<file path="src/rtl/cmp_binary_searcher.sv">
// Binary-search initiator: drives the comparator B operand and narrows [lo, hi] to find the switch value A.
// Optional two-cycle probe (PROBE then SETTLE) is compiled in with `define CMP_SEARCH_SETTLE_EN.
module cmp_binary_searcher #(
    parameter int unsigned WIDTH  = 4,
    parameter int unsigned STEP_W = 3
) (
    input  logic              i_clk,
    input  logic              i_rst,
    input  logic              i_start,
    input  logic [2:0]        i_cmp_res,
    output logic [WIDTH-1:0]  o_guess,
    output logic              o_probe,
    output logic              o_done,
    output logic              o_hit,
    output logic [WIDTH-1:0]  o_result,
    output logic [STEP_W-1:0] o_steps,
    output logic              o_err
);

    localparam int unsigned      SUM_W   = WIDTH + 1;
    localparam logic [WIDTH-1:0] MAX_VAL = {WIDTH{1'b1}};
    localparam logic [WIDTH-1:0] MID_VAL = MAX_VAL >> 1;

    typedef enum logic [1:0] {
        S_IDLE   = 2'd0,
        S_PROBE  = 2'd1,
        S_SETTLE = 2'd2,
        S_DONE   = 2'd3
    } state_t;

    state_t r_state;
    state_t w_state_nxt;

    logic [WIDTH-1:0]  r_lo;
    logic [WIDTH-1:0]  r_hi;
    logic [WIDTH-1:0]  r_guess;
    logic [WIDTH-1:0]  r_result;
    logic [STEP_W-1:0] r_steps;
    logic              r_probe;
    logic              r_done;
    logic              r_hit;
    logic              r_err;

    logic [WIDTH-1:0]  w_lo_nxt;
    logic [WIDTH-1:0]  w_hi_nxt;
    logic [WIDTH-1:0]  w_guess_nxt;
    logic [WIDTH-1:0]  w_result_nxt;
    logic [STEP_W-1:0] w_steps_nxt;
    logic              w_probe_nxt;
    logic              w_done_nxt;
    logic              w_hit_nxt;
    logic              w_err_nxt;

    logic              w_sample;
    logic              w_launch;
    logic              w_gt;
    logic              w_eq;
    logic              w_lt;
    logic              w_gt_end;
    logic              w_lt_end;
    logic              w_continue;
    logic [WIDTH-1:0]  w_lo_up;
    logic [WIDTH-1:0]  w_hi_dn;
    logic [SUM_W-1:0]  w_sum_up;
    logic [SUM_W-1:0]  w_sum_dn;

    // Which state samples the comparator result.
`ifdef CMP_SEARCH_SETTLE_EN
    assign w_sample = (r_state == S_SETTLE);
`else
    assign w_sample = (r_state == S_PROBE);
`endif

    assign w_launch = ((r_state == S_IDLE) || (r_state == S_DONE)) && i_start;

    assign w_gt = (i_cmp_res == 3'b100);
    assign w_eq = (i_cmp_res == 3'b010);
    assign w_lt = (i_cmp_res == 3'b001);

    // Midpoint sums carry an extra bit; the end checks stop lo/hi from wrapping or crossing.
    assign w_lo_up  = r_guess + WIDTH'(1);
    assign w_hi_dn  = r_guess - WIDTH'(1);
    assign w_sum_up = SUM_W'(w_lo_up) + SUM_W'(r_hi);
    assign w_sum_dn = SUM_W'(r_lo) + SUM_W'(w_hi_dn);
    assign w_gt_end = (r_guess == MAX_VAL) || (w_lo_up > r_hi);
    assign w_lt_end = (r_guess == '0) || (r_lo > w_hi_dn);

    assign w_continue = (w_gt && !w_gt_end) || (w_lt && !w_lt_end);

    // State register.
    always_ff @(posedge i_clk or posedge i_rst) begin
        if (i_rst) begin
            r_state <= S_IDLE;
        end else begin
            r_state <= w_state_nxt;
        end
    end

    // Next-state logic.
    always_comb begin
        w_state_nxt = r_state;
        case (r_state)
            S_IDLE:   if (i_start) w_state_nxt = S_PROBE;
            S_DONE:   if (i_start) w_state_nxt = S_PROBE;
`ifdef CMP_SEARCH_SETTLE_EN
            S_PROBE:  w_state_nxt = S_SETTLE;
            S_SETTLE: w_state_nxt = w_continue ? S_PROBE : S_DONE;
`else
            S_PROBE:  w_state_nxt = w_continue ? S_PROBE : S_DONE;
            S_SETTLE: w_state_nxt = S_IDLE;
`endif
            default:  w_state_nxt = S_IDLE;
        endcase
    end

    // Next values of the registered outputs and search bounds.
    always_comb begin
        w_lo_nxt     = r_lo;
        w_hi_nxt     = r_hi;
        w_guess_nxt  = r_guess;
        w_result_nxt = r_result;
        w_steps_nxt  = r_steps;
        w_hit_nxt    = r_hit;
        w_err_nxt    = r_err;
        w_done_nxt   = (w_state_nxt == S_DONE);
`ifdef CMP_SEARCH_SETTLE_EN
        w_probe_nxt  = (w_state_nxt == S_SETTLE);
`else
        w_probe_nxt  = (w_state_nxt == S_PROBE);
`endif

        if (w_launch) begin
            w_lo_nxt    = '0;
            w_hi_nxt    = MAX_VAL;
            w_guess_nxt = MID_VAL;
            w_steps_nxt = STEP_W'(1);
            w_hit_nxt   = 1'b0;
            w_err_nxt   = 1'b0;
        end else if (w_sample) begin
            if (w_eq) begin
                w_result_nxt = r_guess;
                w_hit_nxt    = 1'b1;
            end else if (w_gt) begin
                w_hit_nxt = 1'b0;
                if (!w_gt_end) begin
                    w_lo_nxt    = w_lo_up;
                    w_guess_nxt = WIDTH'(w_sum_up >> 1);
                    w_steps_nxt = r_steps + STEP_W'(1);
                end
            end else if (w_lt) begin
                w_hit_nxt = 1'b0;
                if (!w_lt_end) begin
                    w_hi_nxt    = w_hi_dn;
                    w_guess_nxt = WIDTH'(w_sum_dn >> 1);
                    w_steps_nxt = r_steps + STEP_W'(1);
                end
            end else begin
                w_err_nxt = 1'b1;
                w_hit_nxt = 1'b0;
            end
        end
    end

    // Datapath and output registers.
    always_ff @(posedge i_clk or posedge i_rst) begin
        if (i_rst) begin
            r_lo     <= '0;
            r_hi     <= MAX_VAL;
            r_guess  <= '0;
            r_result <= '0;
            r_steps  <= '0;
            r_probe  <= 1'b0;
            r_done   <= 1'b0;
            r_hit    <= 1'b0;
            r_err    <= 1'b0;
        end else begin
            r_lo     <= w_lo_nxt;
            r_hi     <= w_hi_nxt;
            r_guess  <= w_guess_nxt;
            r_result <= w_result_nxt;
            r_steps  <= w_steps_nxt;
            r_probe  <= w_probe_nxt;
            r_done   <= w_done_nxt;
            r_hit    <= w_hit_nxt;
            r_err    <= w_err_nxt;
        end
    end

    assign o_guess  = r_guess;
    assign o_probe  = r_probe;
    assign o_done   = r_done;
    assign o_hit    = r_hit;
    assign o_result = r_result;
    assign o_steps  = r_steps;
    assign o_err    = r_err;

endmodule

</file>
<file path="config.mk">
export PLATFORM = ihp-sg13g2
export DESIGN_NAME = cmp_binary_searcher
export DESIGN_NICKNAME = d
export VERILOG_FILES = /design/src/rtl/cmp_binary_searcher.sv
export SDC_FILE = /design/constraint.sdc
export NUM_CORES = 1
export LEC_CHECK = 0
export BUFFER_PORTS_ARGS = -buffer_cell sg13g2_buf_2
export CAP_MARGIN = 30
export CELL_PAD_IN_SITES_DETAIL_PLACEMENT = 1
export CELL_PAD_IN_SITES_GLOBAL_PLACEMENT = 2
export CORE_ASPECT_RATIO = 1.1
export CORE_UTILIZATION = 38
export DETAILED_ROUTE_END_ITERATION = 16
export HOLD_SLACK_MARGIN = 0.05
export PLACE_DENSITY = 0.89
export RECOVER_POWER = 100
export SLEW_MARGIN = 20
export SYNTH_ARGS = -nofsm -noshare
export SYNTH_HDL_FRONTEND = slang
export SYNTH_SLANG_ARGS = --single-unit
export TNS_END_PERCENT = 100
</file>
<file path="constraint.sdc">
create_clock -name i_clk -period 1.69 [get_ports i_clk]
set_clock_uncertainty 0.15 [all_clocks]
set_input_delay 0.4225 -clock i_clk [delete_from_list [all_inputs] [get_ports i_clk]]
set_output_delay 0.4225 -clock i_clk [all_outputs]
set_load 0.1 [all_outputs]
</file>
==> flow_metrics.tcl, run 1 <==
set metrics [dict create \
    status "complete, no violations" \
    p_comb_share_pct 56.3 \
    ys_ff_latch 24 \
    grt_pass1_wl_um 10760 \
    path_max_fanout 2 \
    fillerInstances 591 \
    p_int_mw 1.810 \
    cts.path.max_buffers 2 \
    routed_wl_um 6782 \
    start_util_pct 40.32 \
    pre_cts_ws_ps -104.6 \
    rr_endpoint "o_done" \
    yosysSeqAreaShare_pct 37.20 \
    crit_chain "xor2_1 -> mux2_1 -> o21ai_1 -> a221oi_1 -> buf_1 -> a21o_1 -> buf_2 -> or3_1 -> a21oi_1" \
    worst-path-buf-inv 2 \
    grt.overflow.total 0 \
    p_seq_share_pct 35.7 \
    clk_latency_ps 200 \
    drv_slew 0 \
    cts.sinks 24 \
    maxCapViolations 0 \
    drv_fanout 0 \
    critPathKind "flop to flop" \
    worstMarginPinSlew_ps 424.4 \
    leakage_nw 245.4 \
    fin_total_pwr_mw 3.255 \
    yosysWarnings 1 \
    holdCritPathClass "flop to flop" \
    drtIter0Drc 144 \
    die_w_um 122.0 \
    setup_tns_ps 0 \
    syn_area_mm2 0.003161 \
    gp_congestion 0.4727 \
    htreeDepth 2 \
    die_h_um 130.7 \
    cts_inserted_buffers 5 \
    cp-start-kind "flop" \
    p_sw_mw 1.445 \
    vias_per_cell 5.918 \
    cp.required_ps 1610 \
    path_clk_slew_ps 50 \
    antenna_found_initial 0 \
    setup_viol 0 \
    ir_drop_mv 4.780 \
    ant_nets 0 \
    power_density_mw_per_mm2 881.0 \
    synth.distinct_cells 29 \
    finalCritPeriodShare_pct 98.39 \
    cts_tree "done" \
    power_switching_share_pct 44.39 \
    min_period_ps 1663 \
    ioPinCount 21 \
    slew-limit-headroom_pct 83.07 \
    dr.pass1.iters 4 \
    track_usage_pct 5.988 \
    fin_area_mm2 0.003694 \
    wl_per_cell_um 24.22 \
    min_to "o_err" \
    coreArea_mm2 0.007838 \
    io_buffers 20 \
    place_area_mm2 0.003536 \
    grt_pass1_vias 1772 \
    die_area_mm2 0.01593 \
    final_nets 285 \
    r2r_setup_slack_ps 30 \
    layout_setup_ws_ps 27.16 \
    reg2regPathDepth 9 \
    min_path_cells 2 \
    grt_start_max_net_pins 9 \
    utilization_pct 47.13 \
    hold_viol_final 0 \
    r2r_start "r_lo[3]" \
    cp-end-kind "flop" \
    rsz0062_at_grt "true" \
    synth_flop_cell "dfrbpq_1" \
    area_delta_synth_final_pct 16.88 \
    drc_errors 0 \
    critPathMaxStageDelay_ps 210 \
    clock.fmax_ghz 0.6014 \
    rows 24 \
    antenna_cells 0 \
    cts-root-buf "buf_4" \
    taps 0 \
    synth.net_count 222 \
    critPathTopFamily "compound AO/OA/AOI/OAI gates" \
    vias 1657 \
    dpl.hpwl_um 5318 \
    drive_gt1_share_pct 9.643 \
    crit_arrival_ps 1590 \
    synthCells 216 \
    p_clk_share_pct 8.0 \
    avgSynthCellArea_um2 14.63 \
    crit_path_top_delay_cell "dfrbpq_1" \
    hp-start "o_err" \
]
==> metal layers <==
metal	GRT usage (%)	vias to the layer above	wire, um	share of wire (%)
Metal4	0	0	108	1.6
Metal5	0	-	0	0
Metal1	-	885	-	-
Metal3	9.700	30	2947	43
Metal2	14.67	742	3727	55
==> through the flow <==
| step | cells | hold WS, ps |
|---|---|---|
| after floorplan | 216 | 185.4 |
| after global placement | 264 | 132.8 |
| after detailed placement | 264 | 139.6 |
| after CTS | 274 | 154.1 |
| after global routing | 280 | 175.1 |
| final | 280 | 148.0 |
==> timing repair <==
item / 4_1_cts / 5_1_grt
endpoints found under the setup margin: 5 / 15
gates resized for setup: 1 / 5
hold buffers: 0 / 0
hold endpoints to repair: 0 / 0
setup buffers: 2 / 6
pin swaps: 0 / 5
==> how the worst max path moves through the flow <==
stage / endpoint / depth (start not counted) / slack [ps] / startpoint
CTS: o_steps[2] / 9 / 40 / o_guess[0]
global route: o_guess[0] / 8 / -70 / o_guess[1]
finish: o_done / 9 / 30 / r_lo[3]
floorplan: o_steps[0] / 9 / 20 / o_guess[1]
global placement: o_guess[2] / 8 / -40 / i_cmp_res[0]
detailed placement: o_guess[0] / 8 / -100 / i_cmp_res[0]
==> synthesized netlist by cell type (all sizes together) (4+ instances only) <==
master	n	area share (%)
nor4	4	1.4
a221oi	4	1.8
xor2	4	1.8
nor2b	4	1.1
o21ai	26	7.5
or3	4	1.6
nand2b	5	1.4
nand3	6	1.7
a21o	6	2.4
or2	7	2.0
nor2	15	3.6
nor3	4	1.1
inv	15	2.6
and2	11	3.2
dfrbpq	24	37
mux2	15	8.6
a21oi	14	4.0
nand2	17	3.9
xnor2	14	6.4
buf	12	3.8
==> layout make-up <==
class	instances	area [um2]	share of cell area, %
clock buffer	8	94.35	2.554
inverter	15	81.65	2.210
multi-input combinational	165	1789	48.43
sequential	24	1183	32.02
timing repair buffer	68	546.1	14.78
==> tightest hold or removal path: stages (launching register included) <==
cell and delay, ps:
dfrbpq_1 180, inv_1 30, a21oi_1 50
==> state kept, by name, summed over array words and instances, names as in the netlist <==
register / cells
r_hi: 4
r_lo: 4
o_guess: 4
o_done: 1
o_hit: 1
r_state: 1
o_steps: 3
o_result: 4
o_err: 1
o_probe: 1
==> logic make-up (layout without fill, tap and decap cells) <==
logic type	Yosys count	count (layout)	share of synthesized area, %
and+or+nand+nor	80	80	22.27
AOI/OAI and AO/OA	51	51	16.07
buffers and inverters	27	91	6.372
DFF	24	24	37.20
xor gates and xnor gates	18	18	8.266
muxes	16	16	9.816
==> layout by cell type, fill, tap and decap left out, drive strengths merged, types with 5 or more instances in the layout <==
master	count
nand3	6
xnor2	14
mux2	15
a21o	6
or2	7
inv	15
and2	11
buf	76
nor2	15
o21ai	26
nand2b	5
dfrbpq	24
nand2	17
a21oi	14
==> power by group through the flow <==
stage / clock network, mW / logic (mW) / registers (mW)
floorplan: 0 / 0.917 / 1.62
global placement: 0 / 1.77 / 1.18
detailed placement: 0 / 1.80 / 1.18
CTS: 0.266 / 1.82 / 1.17
global route: 0.282 / 2.01 / 1.19
finish: 0.259 / 1.83 / 1.16
Note: power is estimated with default switching activity, not from simulation.
==> run 2, diff against run 1 <==
- CORE_UTILIZATION: 38 -> 39
- CTS_BUF_LIST: unset -> sg13g2_buf_4
- GPL_TIMING_DRIVEN: unset -> 0
- PLACE_DENSITY: 0.89 -> 0.91
==> run 2 against run 1 <==
  * Non-clock buffer count increased by 5
  * Core utilization increased by 3.5 points
  * Cell count increased by 1.8%
  * Total power increased by 8.2%
  * Register-to-register slack got worse by 20 ps
  * Cell area increased by 6.3%
  * Clock power about the same
  * Sequential power about the same
  * First-iteration DRC count decreased by 34%
==> flow_metrics.tcl, run 2 (synthesized netlist as in run 1, its figures left out) <==
set metrics [dict create \
    cp-end-kind "flop" \
    holdCritPathClass "flop to flop" \
    final_cells 285 \
    p_clk_share_pct 7.3 \
    wl_per_cell_um 25.91 \
    rows 24 \
    io_buffers 20 \
    grt_pass1_vias 1839 \
    p_int_mw 2.001 \
    worst-path-buf-inv 5 \
    fin_total_pwr_mw 3.520 \
    start_util_pct 40.78 \
    vias 1712 \
    die_h_um 129.4 \
    crit_chain "buf_8 -> o21ai_1 -> buf_2 -> buf_2 -> a21oi_2 -> o21ai_1 -> a221oi_1 -> a221oi_1 -> buf_2 -> buf_2 -> o21ai_1 -> a21oi_1" \
    critPathMaxStageDelay_ps 210 \
    cp.required_ps 1610 \
    dr.pass1.iters 4 \
    rsz0062_at_grt "true" \
    routed_wl_um 7385 \
    crit_path_top_delay_cell "dfrbpq_2" \
    cts.path.max_buffers 2 \
    leakage_nw 235.2 \
    path_clk_slew_ps 50 \
    dpl.cell_count 252 \
    min_period_ps 1681 \
    taps 0 \
    antenna_cells 0 \
    die_w_um 120.8 \
    dpl.hpwl_um 5401 \
    p_sw_mw 1.519 \
    power_switching_share_pct 43.15 \
    setup_viol 0 \
    slew-limit-headroom_pct 75.65 \
    critPathTopFamily "compound AO/OA/AOI/OAI gates" \
    layout_setup_ws_ps 9.466 \
    grt_start_max_net_pins 9 \
    cts_tree "done" \
    die_area_mm2 0.01564 \
    layout_common_cells "buf_1 (42), o21ai_1 (26), dfrbpq_1 (19), inv_1 (17), buf_2 (17)" \
    ant_nets 0 \
    clk_latency_ps 200 \
    drtIter0Drc 95 \
    clock.fmax_ghz 0.5950 \
    coreArea_mm2 0.007751 \
    track_usage_pct 6.895 \
    drv_slew 0 \
    crit_arrival_ps 1600 \
    vias_per_cell 6.007 \
    hold_buffers 0 \
    grt.overflow.total 0 \
    gp_congestion 0.4746 \
    cts-root-buf "buf_4" \
    fillerInstances 547 \
    cts_inserted_buffers 5 \
    p_comb_share_pct 59.8 \
    grt_pass1_wl_um 11880 \
    area_delta_synth_final_pct 24.22 \
    htreeDepth 2 \
    ioPinCount 21 \
    multi_input_area_mm2 0.001816 \
    cts.sinks 24 \
    power_density_mw_per_mm2 896.6 \
    path_max_fanout 5 \
    finalCritPeriodShare_pct 99.44 \
    ir_drop_mv 7.752 \
    seq_area_mm2 0.001185 \
    pre_cts_ws_ps -319.7 \
    drc_errors 0 \
    final_nets 290 \
    hold_viol_final 0 \
    cp-start-kind "flop" \
    maxCapViolations 0 \
    antenna_found_initial 0 \
    crit_top_cell "buf_2" \
    drive_gt1_share_pct 17.54 \
    status "complete, no violations" \
    final_common_cell "buf_1" \
    p_seq_share_pct 32.9 \
    drv_fanout 0 \
    worstMarginPinSlew_ps 610.7 \
    critPathKind "flop to flop" \
]
## run 2: worst min-delay path, cell delays in order, from the launching register on
cell and delay (ps):
dfrbpq_1 190, inv_1 30, a21oi_1 50
## run 2: per-stage QoR
stage          hold WS (ps)  util (%)  TNS (ps)  area, um2
6_report              151.0     50.66         0       3926
5_1_grt               185.9     50.66     -1121       3926
4_1_cts               152.8     48.62         0       3769
3_5_place_dp          140.4     44.71     -2473       3466
3_3_place_gp          130.4     43.21    -427.4       3349
2_1_floorplan         185.4         -         0       3168
## run 2: path summary, 6_finish.rpt
check | to | from | depth (start not counted) | slack (ps)
setup / recovery | o_steps[1] | o_guess[0] | 12 | 9
hold / removal | o_err | o_err | 2 | 150
setup reg to reg | o_steps[1] | o_guess[0] | 12 | 9
hold reg to reg | o_err | o_err | 2 | 150
max in group asynchronous | o_guess[2] | i_rst | 4 | 700
min in group asynchronous | r_lo[3] | i_rst | 4 | 550
## run 2: power by group through the flow
stage | clock network, mW | registers (mW) | logic [mW]
after floorplan | 0 | 1.62 | 0.917
after global placement | 0 | 1.17 | 1.70
after detailed placement | 0 | 1.16 | 1.79
after CTS | 0.268 | 1.15 | 1.97
after global routing | 0.289 | 1.18 | 2.27
final | 0.257 | 1.16 | 2.11
## run 2: area by class of cell
| cell class | instances | share of cell area, % |
|---|---|---|
| Multi-Input combinational cell | 165 | 46.26 |
| Buffer | 12 | 3.928 |
| Inverter | 15 | 2.126 |
| Sequential cell | 24 | 30.18 |
| Timing Repair Buffer | 61 | 15.25 |
| Clock inverter | 3 | 0.4159 |
| Clock buffer | 5 | 1.848 |
## run 2: layer usage
layer	vias to the layer above	track usage [%]	routed length (um)
Metal1	894	-	-
Metal2	789	18.42	4063
Metal3	29	10.16	3110
Metal4	0	0	211
Metal5	-	0	0
## run 2: repair_timing
item	CTS	global route
setup endpoints to repair	17	15
pin swaps	14	23
setup buffers	16	9
gates resized for setup	18	19
endpoints found under the hold margin	0	0
